## config.mk

```make
export PLATFORM = asap7
export DESIGN_NAME = aimc_ui_ingress_flat
export DESIGN_NICKNAME = d
export VERILOG_FILES = /design/src/rtl/aimc_ui_ingress_if.sv /design/src/rtl/aimc_ui_ingress.sv /design/src/flat_wrapper.sv
export SDC_FILE = /design/constraint.sdc
export NUM_CORES = 1
export LEC_CHECK = 0
export BUFFER_PORTS_ARGS = -buffer_cell BUFx2_ASAP7_75t_R
export CORE_ASPECT_RATIO = 0.6
export CORE_MARGIN = 1
export CORE_UTILIZATION = 30
export CORNER = TC
export DETAILED_ROUTE_END_ITERATION = 8
export GPL_ROUTABILITY_DRIVEN = 0
export SLEW_MARGIN = 20
export SYNTH_ARGS = -nofsm -noshare
export SYNTH_HDL_FRONTEND = slang
export SYNTH_SLANG_ARGS = --single-unit
```

## constraint.sdc

```tcl
# times in ps, capacitances in fF
create_clock -name clk -period 340 [get_ports clk]
set_input_delay 17 -clock clk [delete_from_list [all_inputs] [get_ports clk]]
set_output_delay 17 -clock clk [all_outputs]
set_load 5 [all_outputs]
```

## src/rtl/aimc_ui_ingress_if.sv

```systemverilog
// Host-to-scheduler ingress bundle: upstream push port, downstream scheduler port,
// calibration gate, fill-level flow control and protocol error reporting.
interface aimc_ui_ingress_if #(
  parameter int PKT_W = 32,
  parameter int DEPTH = 16
);
  logic                     cal_done;
  logic [PKT_W-1:0]         up_pkt;
  logic                     up_pkt_valid;
  logic                     up_rdy;
  logic [PKT_W-1:0]         ui_pkt;
  logic                     ui_pkt_valid;
  logic                     sched_rdy;
  logic [$clog2(DEPTH):0]   fill_cnt;
  logic                     almost_full;
  logic                     proto_err;
  logic                     err_clr;

  modport master (
    output cal_done, up_pkt, up_pkt_valid, sched_rdy, err_clr,
    input  up_rdy, ui_pkt, ui_pkt_valid, fill_cnt, almost_full, proto_err
  );

  modport slave (
    input  cal_done, up_pkt, up_pkt_valid, sched_rdy, err_clr,
    output up_rdy, ui_pkt, ui_pkt_valid, fill_cnt, almost_full, proto_err
  );
endinterface

```

## src/rtl/aimc_ui_ingress.sv

```systemverilog
// AiM controller UI ingress queue: DEPTH-1 entry circular RAM plus a first-word
// fall-through output register, gated by calibration, with upstream protocol checking.
module aimc_ui_ingress #(
  parameter int PKT_W    = 32,
  parameter int DEPTH    = 16,
  parameter int AFULL_TH = 12
) (
  input logic              clk,
  input logic              rst,
  aimc_ui_ingress_if.slave bus
);
  localparam int CNT_W = $clog2(DEPTH) + 1;
  localparam int PTR_W = $clog2(DEPTH - 1);
  localparam int RAM_N = DEPTH - 1;

  logic [PKT_W-1:0] ram [RAM_N];

  logic [PTR_W-1:0] wptr_q, wptr_d;
  logic [PTR_W-1:0] rptr_q, rptr_d;
  logic [CNT_W-1:0] fill_cnt_q, fill_cnt_d;
  logic             up_rdy_q, up_rdy_d;
  logic             out_full_q, out_full_d;
  logic             ui_pkt_valid_q, ui_pkt_valid_d;
  logic [PKT_W-1:0] ui_pkt_q, ui_pkt_d;
  logic             almost_full_q, almost_full_d;
  logic             proto_err_q, proto_err_d;
  logic             arm_q, arm_d;
  logic [PKT_W-1:0] prev_pkt_q, prev_pkt_d;

  logic push, pop, ram_empty, load, ram_wr, viol;

  function automatic logic [PTR_W-1:0] ptr_inc(input logic [PTR_W-1:0] p);
    return (p == PTR_W'(RAM_N - 1)) ? '0 : p + PTR_W'(1);
  endfunction

  always_comb begin
    push      = bus.up_pkt_valid & up_rdy_q;
    pop       = ui_pkt_valid_q & bus.sched_rdy;
    // RAM occupancy is the total count minus whatever sits in the output register
    ram_empty = (fill_cnt_q == CNT_W'(out_full_q));
    load      = (!out_full_q || pop) && (!ram_empty || push);
    ram_wr    = push && !(load && ram_empty);

    wptr_d = ram_wr ? ptr_inc(wptr_q) : wptr_q;
    rptr_d = (load && !ram_empty) ? ptr_inc(rptr_q) : rptr_q;

    out_full_d     = out_full_q;
    ui_pkt_valid_d = ui_pkt_valid_q;
    ui_pkt_d       = ui_pkt_q;
    if (load) begin
      out_full_d     = 1'b1;
      ui_pkt_valid_d = bus.cal_done;
      ui_pkt_d       = ram_empty ? bus.up_pkt : ram[rptr_q];
    end else if (pop) begin
      out_full_d     = 1'b0;
      ui_pkt_valid_d = 1'b0;
    end else if (out_full_q && !ui_pkt_valid_q && bus.cal_done) begin
      // Packet loaded while calibration was pending; present it now
      ui_pkt_valid_d = 1'b1;
    end

    fill_cnt_d    = fill_cnt_q + CNT_W'(push) - CNT_W'(pop);
    up_rdy_d      = (fill_cnt_d < CNT_W'(DEPTH));
    almost_full_d = (fill_cnt_d >= CNT_W'(AFULL_TH));

    arm_d       = bus.up_pkt_valid & ~up_rdy_q;
    prev_pkt_d  = bus.up_pkt;
    viol        = arm_q && (!bus.up_pkt_valid || (bus.up_pkt != prev_pkt_q));
    proto_err_d = viol ? 1'b1 : (bus.err_clr ? 1'b0 : proto_err_q);
  end

  always_ff @(posedge clk or negedge rst) begin
    if (!rst) begin
      wptr_q         <= '0;
      rptr_q         <= '0;
      fill_cnt_q     <= '0;
      up_rdy_q       <= 1'b0;
      out_full_q     <= 1'b0;
      ui_pkt_valid_q <= 1'b0;
      ui_pkt_q       <= '0;
      almost_full_q  <= 1'b0;
      proto_err_q    <= 1'b0;
      arm_q          <= 1'b0;
    end else begin
      wptr_q         <= wptr_d;
      rptr_q         <= rptr_d;
      fill_cnt_q     <= fill_cnt_d;
      up_rdy_q       <= up_rdy_d;
      out_full_q     <= out_full_d;
      ui_pkt_valid_q <= ui_pkt_valid_d;
      ui_pkt_q       <= ui_pkt_d;
      almost_full_q  <= almost_full_d;
      proto_err_q    <= proto_err_d;
      arm_q          <= arm_d;
    end
  end

  always_ff @(posedge clk) begin
    if (ram_wr) ram[wptr_q] <= bus.up_pkt;
    prev_pkt_q <= prev_pkt_d;
  end

  assign bus.up_rdy       = up_rdy_q;
  assign bus.ui_pkt       = ui_pkt_q;
  assign bus.ui_pkt_valid = ui_pkt_valid_q;
  assign bus.fill_cnt     = fill_cnt_q;
  assign bus.almost_full  = almost_full_q;
  assign bus.proto_err    = proto_err_q;

endmodule

```

## src/flat_wrapper.sv

```systemverilog
// flat-port wrapper written by rule: the top's interface ports become plain ports
module aimc_ui_ingress_flat 
#(
  parameter int PKT_W    = 32,
  parameter int DEPTH    = 16,
  parameter int AFULL_TH = 12
)
  (clk, rst, bus_cal_done, bus_up_pkt, bus_up_pkt_valid, bus_sched_rdy, bus_err_clr, bus_up_rdy, bus_ui_pkt, bus_ui_pkt_valid, bus_fill_cnt, bus_almost_full, bus_proto_err);
  aimc_ui_ingress_if #(.PKT_W(PKT_W), .DEPTH(DEPTH)) bus_i ();
  input logic clk;
  input logic rst;
  input wire logic [$bits(bus_i.cal_done)-1:0] bus_cal_done;
  input wire logic [$bits(bus_i.up_pkt)-1:0] bus_up_pkt;
  input wire logic [$bits(bus_i.up_pkt_valid)-1:0] bus_up_pkt_valid;
  input wire logic [$bits(bus_i.sched_rdy)-1:0] bus_sched_rdy;
  input wire logic [$bits(bus_i.err_clr)-1:0] bus_err_clr;
  output wire logic [$bits(bus_i.up_rdy)-1:0] bus_up_rdy;
  output wire logic [$bits(bus_i.ui_pkt)-1:0] bus_ui_pkt;
  output wire logic [$bits(bus_i.ui_pkt_valid)-1:0] bus_ui_pkt_valid;
  output wire logic [$bits(bus_i.fill_cnt)-1:0] bus_fill_cnt;
  output wire logic [$bits(bus_i.almost_full)-1:0] bus_almost_full;
  output wire logic [$bits(bus_i.proto_err)-1:0] bus_proto_err;
  assign bus_i.cal_done = bus_cal_done;
  assign bus_i.up_pkt = bus_up_pkt;
  assign bus_i.up_pkt_valid = bus_up_pkt_valid;
  assign bus_i.sched_rdy = bus_sched_rdy;
  assign bus_i.err_clr = bus_err_clr;
  assign bus_up_rdy = bus_i.up_rdy;
  assign bus_ui_pkt = bus_i.ui_pkt;
  assign bus_ui_pkt_valid = bus_i.ui_pkt_valid;
  assign bus_fill_cnt = bus_i.fill_cnt;
  assign bus_almost_full = bus_i.almost_full;
  assign bus_proto_err = bus_i.proto_err;
  aimc_ui_ingress #(.PKT_W(PKT_W), .DEPTH(DEPTH), .AFULL_TH(AFULL_TH)) u_core (.clk(clk), .rst(rst), .bus(bus_i));
endmodule
```

Word level (Yosys, flattened, before mapping) --
Memory sizes are Yosys's and may differ from the RTL's. Cells that the tools add are included.
Storage, ports and cells: memories 1, memory bits (writable) 480, input port bits 38, bits in registers 83, logic and storage cells 56, output and inout bits 41
Memories:
- u_core.ram | depth 15, width 32, rd ports 1, clocked after memory_dff 0, wr ports 1, RTL line aimc_ui_ingress.sv:16 | logic [PKT_W-1:0] ram [RAM_N];
Operators by class: bitwise logic cells 4, reductions and logical operators 18, mux-type cells 12, eq/ne operators 4, $lt $le $gt $ge 2, add/sub/neg operators 4
Operators by type and width (number):
- $mux 32 | 1
- $ne 32x32->1 | 1
- $mux 1 | 9
- $add 4x1->4 const B | 2
- $eq 4x4->1 const B | 2
- $mux 4 | 2
- $logic_and 1x1->1 | 7
- $add 5x1->5 | 1
- $eq 5x1->1 | 1
- $ge 5x4->1 const B | 1
- $logic_not 1->1 | 5
- $lt 5x5->1 const B | 1
- $sub 5x1->5 | 1
- $reduce_bool 2->1 | 2
- $and 1x1->1 | 3
- $logic_or 1x1->1 | 3
- $reduce_bool 3->1 | 1
- $not 1->1 | 1

Longest topological paths before layout --
Gate-level depths: netlist of run 1.
depth in word-level cells 9, gate-level depth with buffers 10, gate-level depth less buffers 10

Least setup slack after synthesis of run 1 --
No wires, ideal clock.
path type register -> register, from register u_core.ui_pkt_valid_q (netlist: u_core.bus.ui_pkt_valid), to register u_core.almost_full_q (netlist: u_core.bus.almost_full), setup time 19.0 ps, data arrival time 320.4 ps, clock period less this slack 339.4 ps, path slack 0.6 ps, cell stages (with the launch flop) 11, data required time 321.0 ps, path buffers 0, path through DFFASRHQNx1 -> INVx3 -> AND2x2 -> XNOR2x2 -> AND2x2 -> FAx1 -> AND4x1 -> INVx1 -> AND2x2 -> XNOR2x2 -> AO21x1
Between the ends: word-level cells in the longest chain between the ends 3
Ends and longest elaborated chain:
- from (decl) | RTL line aimc_ui_ingress.sv:23 | logic ui_pkt_valid_q, ui_pkt_valid_d;
- from (signal assigned) | RTL line aimc_ui_ingress.sv:90 | ui_pkt_valid_q <= ui_pkt_valid_d;
- $and 1x1->1 | RTL line aimc_ui_ingress.sv:38 | pop = ui_pkt_valid_q & bus.sched_rdy;
- $sub 5x1->5 | RTL line aimc_ui_ingress.sv:62 | fill_cnt_d = fill_cnt_q + CNT_W'(push) - CNT_W'(pop);
- via u_core.fill_cnt_d[4] | RTL line aimc_ui_ingress.sv:20 | logic [CNT_W-1:0] fill_cnt_q, fill_cnt_d;
- $ge 5x4->1 | RTL line aimc_ui_ingress.sv:64 | almost_full_d = (fill_cnt_d >= CNT_W'(AFULL_TH));
- via u_core.almost_full_d | RTL line aimc_ui_ingress.sv:25 | logic almost_full_q, almost_full_d;
- to (signal assigned) | RTL line aimc_ui_ingress.sv:92 | almost_full_q <= almost_full_d;
- to (decl) | RTL line aimc_ui_ingress.sv:25
The timed path passes the listed nets, and every way through them passes these cells. A chain may end at the register's enable or synchronous reset.

Worst setup path in the final report of run 1 --
from register u_core.ui_pkt_valid_q (netlist: u_core.bus.ui_pkt_valid), to memory u_core.ram[12][15]
Between the ends: word-level cells in the longest chain between the ends 8
Ends and longest elaborated chain:
- $and 1x1->1 | RTL line aimc_ui_ingress.sv:38
- $logic_or 1x1->1 | RTL line aimc_ui_ingress.sv:41 | load = (!out_full_q || pop) && (!ram_empty || push);
- $logic_and 1x1->1 | RTL line aimc_ui_ingress.sv:41
- $logic_and 1x1->1 | RTL line aimc_ui_ingress.sv:42 | ram_wr = push && !(load && ram_empty);
- $logic_not 1->1 | RTL line aimc_ui_ingress.sv:42
- $logic_and 1x1->1 | RTL line aimc_ui_ingress.sv:42
- $mux 1 | RTL line aimc_ui_ingress.sv:99 | if (ram_wr) ram[wptr_q] <= bus.up_pkt;
- $mux 1 (implied by the code) | RTL line aimc_ui_ingress.sv:99
- to (decl) | RTL line aimc_ui_ingress.sv:16
Every way passes these cells.

==> results of run 1 <==
## routing by layer
| metal | wire (um) | vias to the layer above | track usage [%] |
|---|---|---|---|
| M7 | 0 | - | 0 |
| M6 | 4 | 0 | 0 |
| M5 | 111 | 4 | 0.614 |
| M4 | 1230 | 100 | 2.93 |
| M3 | 3780 | 1594 | 13.1 |
| M2 | 4460 | 14500 | 22.1 |
| M1 | - | 9583 | - |
## power groups by stage
stage / Combinational, mW / Sequential [mW] / Clock (mW)
final: 4.60 / 4.38 / 1.61
after global routing: 4.83 / 4.44 / 1.67
after CTS: 4.59 / 4.39 / 1.62
after detailed placement: 4.55 / 4.46 / 0
after global placement: 4.52 / 4.46 / 0
after floorplan: 4.01 / 4.40 / 0
## registers in the layout (all words and copies together), names as in the netlist, 4 cells and up
register,flops
u_core.bus.fill_cnt,5
u_core.prev_pkt_q,32
u_core.bus.ui_pkt,32
u_core.rptr_q,4
u_core.wptr_q,4
u_core.ram,480
## cell usage in the layout (no fill, tap or decap), drive strengths merged
| cell | count |
|---|---|
| AO21 | 587 |
| AND5 | 2 |
| FA | 1 |
| AOI221 | 32 |
| OA21 | 39 |
| DFFHQN | 512 |
| OAI22 | 4 |
| AO221 | 64 |
| AO22 | 36 |
| AND3 | 7 |
| AOI211 | 2 |
| XNOR2 | 28 |
| OR3 | 39 |
| AO32 | 1 |
| OR2 | 65 |
| OA211 | 112 |
| NAND2 | 104 |
| AND2 | 90 |
| INV | 202 |
| OR4 | 8 |
| AND4 | 12 |
| OR5 | 3 |
| TIEHI | 51 |
| NOR2 | 473 |
| BUF | 373 |
| AOI21 | 2 |
| DFFASRHQN | 51 |
| OAI21 | 65 |
## per-stage QoR
step	hold WS, ps	std cells	utilization, %	setup slack [ps]	area, um^2
5_1_grt	5.69	3218	32.4	1.27	406
3_3_place_gp	29.5	3049	30.5	15.9	382
6_report	9.74	3218	32.4	3.30	406
2_1_floorplan	-4.16	2857	-	0.633	383
3_5_place_dp	30.1	3049	30.5	14.4	382
4_1_cts	2.37	3217	32.4	7.95	405
## logic make-up after synthesis
logic type	after synthesis	share of synthesized area, %
compound gates	944	26.0
fa+ha+maj	1	0.0536
other cells	1	0.0115
simple gates	803	18.6
xor+xnor	28	1.19
flops	563	44.3
buf+inv	467	9.86
## worst max-delay path, delay by kind of cell (launching register included)
kind / cells / cell delay, ps
AOI/OAI and AO/OA: 3 / 137
DFF: 1 / 70
buffers and inverters: 2 / 49
and+or+nand+nor: 1 / 24
## what timing repair did
item	4_1_cts	5_1_grt
setup endpoints to repair	0	2
hold buffers	120	0
setup buffers	0	1
hold endpoints to repair	432	0
## final cells by class
| cell class | count | area, um^2 |
|---|---|---|
| clock buffer | 41 | 14.0 |
| clock inverter | 7 | 0.612 |
| fill | 5459 | 848 |
| inverter | 195 | 8.69 |
| multi-input combinational | 1776 | 174 |
| sequential | 563 | 169 |
| tap | 253 | 7.38 |
| tie | 51 | 2.23 |
| timing repair buffer | 332 | 29.6 |
## final timing paths
kind,from,to,slack [ps],cells after the start
min in group clk,bus_up_pkt[28],u_core.prev_pkt_q[28]$_DFF_P_,12,4
hold / removal,rst,u_core.bus.ui_pkt[3]$_DFFE_PN0P_,10,5
hold reg to reg,u_core.wptr_q[3]$_DFFE_PN0P_,u_core.wptr_q[3]$_DFFE_PN0P_,61,1
setup / recovery,u_core.bus.ui_pkt_valid$_DFFE_PN0P_,u_core.ram[12][15]$_DFFE_PP_,3,6
setup reg to reg,u_core.bus.ui_pkt_valid$_DFFE_PN0P_,u_core.ram[12][15]$_DFFE_PP_,3,6
max in group asynchronous,rst,u_core.wptr_q[2]$_DFFE_PN0P_,261,5
==> flow_summary_export.csv, run 1 <==
group,metric,value,unit
logic_synthesis,ys_warn_count,1,
clock_tree,clock_path_buffers,3,
logic_synthesis,syn_inst,2807,
finish,synthToLayoutAreaGrowth,6.55,%
logic_synthesis,synth_cell_types,41,
die,initial_core_util,30.4,%
timing,tns,0,ps
power_and_ir_drop,power.share.sequential,41.3,%
clock_tree,cts_buffers,26,
timing,grt_setup_unrepaired,"no",
die,pin_count,79,
die,core-area,1250,um^2
logic_synthesis,yosys.area.top_type,"DFFHQNx1",
power_and_ir_drop,internal-power,7.07,mW
power_and_ir_drop,swShare,33.3,%
power_and_ir_drop,switchingPower,3.53,mW
timing,finClkSkew,13.2,ps
routing,ant_nets,0,
logic_synthesis,synth.top_cell.area_share,39.2,%
timing,worst_pin_slew,146,ps
logic_synthesis,ys_ff_latch,563,
clock_tree,clk_pin_slew,20,ps
power_and_ir_drop,power.total,10.6,mW
routing,avgRoutedWirePerCell,2.98,um
place,dpl.hpwl,6.17,mm
outcome,status,"finished, final reports clean",
clock_tree,cts_tree,"done",
clock_tree,htree_num_levels,1,
power_and_ir_drop,p_clk_share,15.2,%
timing,fmax,2970,MHz
clock_tree,clock-root-buffer,"BUFx16f",
timing,setup_violations,0,
clock_tree,cts.sinks,563,
die,die_x,48.0,um
timing,finalHoldViolations,0,
grt,grt_util_all_layers,7.86,%
routing,routed_wl,9.58,mm
grt,grt_pass1_wl,13.7,mm
setup_path,max_stage_delay,70,ps
finish,nets,2984,
grt,grt_max_degree,73,
routing,routed_via_density,8.02,
logic_synthesis,synthFlopType,"DFFHQNx1",
grt,gr-total-overflow,0,
routing,drt_first_iter_violations,708,
logic_synthesis,yosys-top-cells-count,"AO21x1, DFFHQNx1, NOR2x1",
timing,layout_min_cycle_time,337,ps
finish,drive_gt1_share,26.6,%
timing,drv_slew,0,
timing,slew_headroom,54.2,%
clock_tree,clk_latency,90,ps
routing,drc_errors,0,
power_and_ir_drop,powerDensity,26100,nW/um^2
routing,dr.pass1.iters,4,
power_and_ir_drop,share_comb_of_total_power,43.4,%
routing,vias,25800,
setup_path,start_kind,"register",
setup_path,path_max_fanout,44,
setup_path,path_cells,"INVx3, AOI21x1, OA211x2, BUFx10, NOR2x1, AO21x1",
setup_path,critPathSlowestCell,"DFFASRHQNx1",
grt,grt_pass1_vias,21500,
setup_path,crit_type,"register to register",
setup_path,worstPathRequired,416,ps
place,port_buffers,78,
die,die_area,1420,um^2
clock_tree,ctsResizeCount,0,
logic_synthesis,synth.most_common_cell,"AO21x1",
logic_synthesis,syn-cell-area,381,um^2
setup_path,critPathArrivalTime,413,ps
job,maxCapViolations,0,
worst_hold_path,hold_path_class,"input pin to async pin",
logic_synthesis,synth-seq-area-share,44.3,%
logic_synthesis,async_reset_ff_share,9.06,%
logic_synthesis,synth_area_per_cell,0.136,um^2
power_and_ir_drop,ir_drop,9090,uV
die,die_h,29.6,um
timing,period_share,99.0,%
finish,diodes,0,
setup_path,end_kind,"register",
logic_synthesis,synth_area_leaders,"DFFHQNx1, AO21x1, NOR2x1",
power_and_ir_drop,leakagePower,321,nW
die,std_cell_rows,101,
No activity file was read; power rests on OpenSTA's default activity.
==> run 2, diff against run 1 <==
--- a/config.mk
+++ b/config.mk
@@ -6,12 +6,15 @@
 export NUM_CORES = 1
 export LEC_CHECK = 0
 export BUFFER_PORTS_ARGS = -buffer_cell BUFx2_ASAP7_75t_R
+export CELL_PAD_IN_SITES_DETAIL_PLACEMENT = 1
+export CELL_PAD_IN_SITES_GLOBAL_PLACEMENT = 1
 export CORE_ASPECT_RATIO = 0.6
 export CORE_MARGIN = 1
 export CORE_UTILIZATION = 30
 export CORNER = TC
 export DETAILED_ROUTE_END_ITERATION = 8
 export GPL_ROUTABILITY_DRIVEN = 0
+export PLACE_DENSITY_LB_ADDON = 0.1
 export SLEW_MARGIN = 20
 export SYNTH_ARGS = -nofsm -noshare
 export SYNTH_HDL_FRONTEND = slang
==> run 2 against run 1 <==
Against the previous run:
- via count up 1.1%
- clock power up 8%
- design area up 1.5%
- combinational power up 3%
- first-iteration DRC count down 16%
- core utilization up 0.50 points
- clock skew up 3.8 ps
- non-clock buffer count up 39
- final cell count up 1.5%
- wire length up 15%
- sequential share of layout area down 0.63 points
==> flow_summary_export.csv, run 2 (synthesis results as in run 1) <==
group,metric,value,unit
outcome,status,"finished, final reports clean",
routing,routed_via_density,8.00,
die,pin_count,79,
finish,fin_util,32.9,%
timing,setup_violations,0,
timing,finalHoldViolations,0,
setup_path,crit_type,"register to register",
setup_path,end_kind,"register",
power_and_ir_drop,swShare,33.4,%
setup_path,crit_family,"flip-flops",
timing,tns,0,ps
routing,drc_errors,0,
die,die_h,29.6,um
clock_tree,cts_tree,"done",
grt,grt_pass1_vias,23900,
power_and_ir_drop,internal-power,7.25,mW
timing,layout_min_cycle_time,337,ps
clock_tree,clock-root-buffer,"BUFx16f",
clock_tree,cts_buffers,30,
finish,largest-register,"u_core.ram",
setup_path,path_cells,"XNOR2x1, NAND2x2, BUFx12f, OA211x2, BUFx6f, NOR2x1, AO21x1",
die,die_area,1420,um^2
setup_path,worst-path-buf-inv,2,
routing,routed_wl,11.0,mm
routing,ant_nets,0,
grt,grt_max_degree,68,
timing,finClkSkew,17.0,ps
setup_path,critPathArrivalTime,415,ps
routing,avgRoutedWirePerCell,3.38,um
place,dpl.hpwl,7.34,mm
timing,period_share,99.0,%
timing,whs,10.1,ps
finish,nets,3028,
routing,dr.pass1.iters,4,
power_and_ir_drop,share_comb_of_total_power,43.6,%
timing,worst_pin_slew,114,ps
power_and_ir_drop,switchingPower,3.64,mW
finish,most-common-layout-cells,"AO21x1, DFFHQNx1, NOR2x1",
setup_path,r2r_start,"u_core.out_full_q$_DFFE_PN0P_",
die,initial_core_util,30.4,%
setup_path,worstPathRequired,418,ps
finish,diodes,0,
routing,drt_first_iter_violations,596,
place,port_buffers,78,
finish,synthToLayoutAreaGrowth,8.19,%
clock_tree,cts.sinks,563,
timing,fmax,2970,MHz
finish,final_common_cell,"AO21x1",
job,maxCapViolations,0,
clock_tree,clock_path_buffers,3,
routing,vias,26100,
die,core-area,1250,um^2
power_and_ir_drop,ir_drop,8670,uV
setup_path,r2r_setup_slack,3,ps
clock_tree,clk_pin_slew,19,ps
setup_path,rr_worst_depth,7,
power_and_ir_drop,p_clk_share,16.0,%
die,std_cell_rows,101,
worst_hold_path,hold_path_class,"input pin to async pin",
power_and_ir_drop,power.share.sequential,40.4,%
setup_path,r2r-end,"u_core.ram[14][16]$_DFFE_PP_",
setup_path,path_max_fanout,25,
timing,slew_headroom,64.2,%
finish,largest_reg_flops,480,
clock_tree,htree_num_levels,1,
die,die_x,48.0,um
power_and_ir_drop,powerDensity,26400,nW/um^2
grt,grt_util_all_layers,9.08,%
timing,drv_slew,0,
grt,grt_pass1_wl,15.6,mm
setup_path,start_kind,"register",
grt,gr-total-overflow,0,
setup_path,critPathSlowestCell,"DFFASRHQNx1",
setup_path,max_stage_delay,75,ps
clock_tree,clk_latency,97,ps
finish,drive_gt1_share,27.7,%
power_and_ir_drop,leakagePower,331,nW
run 2: cell types whose count changed in the layout (fill, tap and decap cells not counted), sizes merged:
| cell | change |
|---|---|
| BUF | +50 |
| AOI21 | +1 |
| INV | -3 |
run 2: how the worst max path moves through the flow:
stage	startpoint	to	slack, ps	depth (start not counted)
final	u_core.out_full_q$_DFFE_PN0P_	u_core.ram[14][16]$_DFFE_PP_	3	7
after detailed placement	u_core.rptr_q[0]$_DFFE_PN0P_	u_core.bus.ui_pkt[3]$_DFFE_PN0P_	8	7
after CTS	u_core.bus.ui_pkt_valid$_DFFE_PN0P_	u_core.ram[13][16]$_DFFE_PP_	2	8
after floorplan	u_core.bus.ui_pkt_valid$_DFFE_PN0P_	u_core.bus.almost_full$_DFF_PN0_	0.6	10
after global routing	u_core.out_full_q$_DFFE_PN0P_	u_core.ram[13][16]$_DFFE_PP_	-0.9	7
after global placement	u_core.rptr_q[0]$_DFFE_PN0P_	u_core.bus.ui_pkt[1]$_DFFE_PN0P_	7	7
run 2: through the flow:
stage | instances | power, mW | area (um^2) | setup slack [ps]
after floorplan | 2857 | 8.41 | 383 | 0.633
after global placement | 3079 | 9.13 | 385 | 7.03
after detailed placement | 3079 | 9.17 | 385 | 7.99
after CTS | 3259 | 10.9 | 411 | 2.25
after global routing | 3266 | 11.3 | 412 | -0.933
final | 3266 | 10.9 | 412 | 3.44
run 2: cell type report:
class / count / area (um^2)
inverters: 195 / 8.69
multi-input cells: 1777 / 175
fillers: 6596 / 841
clock buffers: 52 / 16.0
flip-flops and latches: 563 / 169
repair buffers: 371 / 33.9
clock inverters: 4 / 0.335
well taps: 253 / 7.38
tie cells: 51 / 2.23
run 2: per-layer routing:
layer / share of wire, % / track usage [%] / wire, um
M4: 6.4 / 2.01 / 701
M3: 43 / 16.8 / 4750
M6: 0 / 0 / 0
M2: 49 / 24.8 / 5460
M5: 1.1 / 0.716 / 125
M7: 0 / 0 / 0
run 2: timing repair:
action / CTS / global route
pin swaps: 0 / 5
setup endpoints to repair: 49 / 78
hold buffers: 123 / 0
resized for setup: 0 / 9
gates cloned: 0 / 1
endpoints found under the hold margin: 485 / 0
setup buffers: 1 / 6
run 2: power by group through the flow:
stage	clock, mW	sequential [mW]	combinational (mW)
6_report	1.74	4.40	4.74
2_1_floorplan	0	4.40	4.01
4_1_cts	1.77	4.41	4.75
3_3_place_gp	0	4.47	4.66
5_1_grt	1.82	4.46	4.99
3_5_place_dp	0	4.48	4.70
run 2: tightest hold or removal path, delay by kind of cell:
family / cells / cell delay (ps)
buf+inv: 5 / 108
==> run 3, diff against run 2 <==
--- a/config.mk
+++ b/config.mk
@@ -9,8 +9,7 @@
 export CELL_PAD_IN_SITES_DETAIL_PLACEMENT = 1
 export CELL_PAD_IN_SITES_GLOBAL_PLACEMENT = 1
 export CORE_ASPECT_RATIO = 0.6
-export CORE_MARGIN = 1
-export CORE_UTILIZATION = 30
+export CORE_UTILIZATION = 46
 export CORNER = TC
 export DETAILED_ROUTE_END_ITERATION = 8
 export GPL_ROUTABILITY_DRIVEN = 0
==> run 3 against run 2 <==
Against the previous run:
- non-clock buffer count up 3
- combinational power shrank 0.8%
- sequential power about the same
- first-iteration DRC count increased by 13%
- die area fell by 33%
- critical path type unchanged
- critical endpoint is now u_core.bus.almost_full$_DFF_PN0_
- largest power group unchanged
==> flow_summary_export.csv, run 3 (synthesis results as in run 1) <==
group,metric,value,unit
grt,grt_util_all_layers,13.1,%
die,pin_count,79,
timing,finClkSkew,14.0,ps
finish,drive_gt1_share,27.7,%
place,dpl.hpwl,6.48,mm
routing,ant_nets,0,
timing,period_share,99.0,%
finish,diodes,0,
timing,worst_pin_slew,122,ps
setup_path,crit_type,"register to register",
routing,avgRoutedWirePerCell,3.29,um
timing,tns,0,ps
grt,gr-total-overflow,0,
job,maxCapViolations,0,
power_and_ir_drop,ir_drop,8300,uV
timing,whs,6.23,ps
timing,grt_setup_unrepaired,"yes",
grt,grt_pass1_wl,15.2,mm
timing,setup_violations,0,
clock_tree,clock-root-buffer,"BUFx8",
outcome,status,"finished, final reports clean",
setup_path,critPathArrivalTime,422,ps
routing,drc_errors,0,
routing,m2_length,4.58,mm
setup_path,max_stage_delay,74,ps
timing,fmax,2970,MHz
setup_path,end_kind,"register",
die,initial_core_util,46.3,%
setup_path,path_cells,"INVx3, AND2x4, XNOR2x2, AND2x4, FAx1, AND4x1, INVx1, AND2x2, XNOR2x2, AO21x1",
power_and_ir_drop,leakagePower,324,nW
setup_path,path_max_fanout,6,
worst_hold_path,hold_path_class,"input pin to register",
die,die_area,950,um^2
clock_tree,cts_buffers,28,
die,std_cell_rows,82,
finish,nets,3028,
power_and_ir_drop,powerDensity,25900,nW/um^2
die,core-area,821,um^2
power_and_ir_drop,power.total,10.5,mW
clock_tree,clk_pin_slew,22,ps
timing,finalHoldViolations,0,
setup_path,critPathSlowestCell,"DFFASRHQNx1",
clock_tree,cts.sinks,563,
routing,route.m3.wl,4.74,mm
routing,vias,26900,
place,port_buffers,78,
timing,fin_ws,3.50,ps
routing,dr.pass1.iters,4,
setup_path,start_kind,"register",
clock_tree,cts_tree,"done",
finish,final_common_cell,"AO21x1",
finish,most-common-layout-cells,"AO21x1, DFFHQNx1, NOR2x1",
clock_tree,htree_num_levels,1,
clock_tree,clk_latency,106,ps
die,die_h,24.3,um
timing,layout_min_cycle_time,336,ps
finish,stdcell_count,3216,
die,die_x,39.1,um
routing,routed_wl,10.6,mm
finish,synthToLayoutAreaGrowth,6.79,%
routing,m4_wirelength,1.12,mm
grt,grt_max_degree,109,
place,placed_cells,3007,
finish,largest-register,"u_core.ram",
grt,grt_pass1_vias,23900,
timing,drv_slew,0,
setup_path,worstPathRequired,426,ps
routing,drt_first_iter_violations,673,
place,post-place-ws,9.10,ps
finish,largest_reg_flops,480,
routing,routed_via_density,8.36,
clock_tree,clock_path_buffers,3,
timing,slew_headroom,61.7,%
[run 3: per-stage QoR]
| step | instance area (um^2) | utilization [%] |
|---|---|---|
| 6_report | 406 | 49.5 |
| 5_1_grt | 406 | 49.5 |
| 4_1_cts | 405 | 49.3 |
| 3_5_place_dp | 382 | 46.5 |
| 3_3_place_gp | 382 | 46.5 |
| 2_1_floorplan | 383 | - |
[run 3: final cells by class]
| cell class | count | area (um^2) |
|---|---|---|
| multi-input combinational | 1776 | 175 |
| tie | 51 | 2.23 |
| fill | 5266 | 415 |
| sequential | 563 | 169 |
| clock buffer | 39 | 11.5 |
| inverter | 195 | 8.70 |
| tap | 206 | 6.01 |
| clock inverter | 12 | 1.01 |
| timing repair buffer | 374 | 33.8 |
[run 3: where the power goes]
group	switching [mW]	total [mW]	internal (mW)
clock	0.705	1.44	0.737
combinational	2.22	4.70	2.48
sequential	0.690	4.40	3.71
[run 3: worst paths after layout]
kind	startpoint	end	slack [ps]	depth (start not counted)
setup reg to reg	u_core.bus.ui_pkt_valid$_DFFE_PN0P_	u_core.bus.almost_full$_DFF_PN0_	4	10
setup / recovery	u_core.bus.ui_pkt_valid$_DFFE_PN0P_	u_core.bus.almost_full$_DFF_PN0_	4	10
hold reg to reg	u_core.ram[7][16]$_DFFE_PP_	u_core.ram[7][16]$_DFFE_PP_	66	2
max in group asynchronous	rst	u_core.bus.ui_pkt[21]$_DFFE_PN0P_	268	7
min in group asynchronous	rst	u_core.bus.ui_pkt[1]$_DFFE_PN0P_	18	7
hold / removal	bus_up_pkt[10]	u_core.prev_pkt_q[10]$_DFF_P_	6	5
[run 3: routing by layer]
metal  share of wire [%]  vias up  GRT usage, %
M3                    45     1541          24.9
M1                     -     9672             -
M6                     0        0             0
M5                   1.3        0          1.15
M4                    11      126          3.18
M2                    43    15500          34.6
M7                     0        -             0
[run 3: timing repair]
action                                  in CTS  in global routing
endpoints found under the setup margin       0                 76
setup buffers                                0                  7
hold endpoints to repair                   595                  0
hold buffers                               150                  0
gates resized for setup                      0                  4
[run 3: critical path: cells and delay by family (launching register included)]
| kind | cells | cell delay [ps] |
|---|---|---|
| flip-flops | 1 | 74 |
| XOR/XNOR | 2 | 67 |
| buffers and inverters | 2 | 31 |
| AND/OR/NAND/NOR | 4 | 99 |
| AO/OA/AOI/OAI | 1 | 18 |
| adder cells (fa/ha/maj) | 1 | 25 |
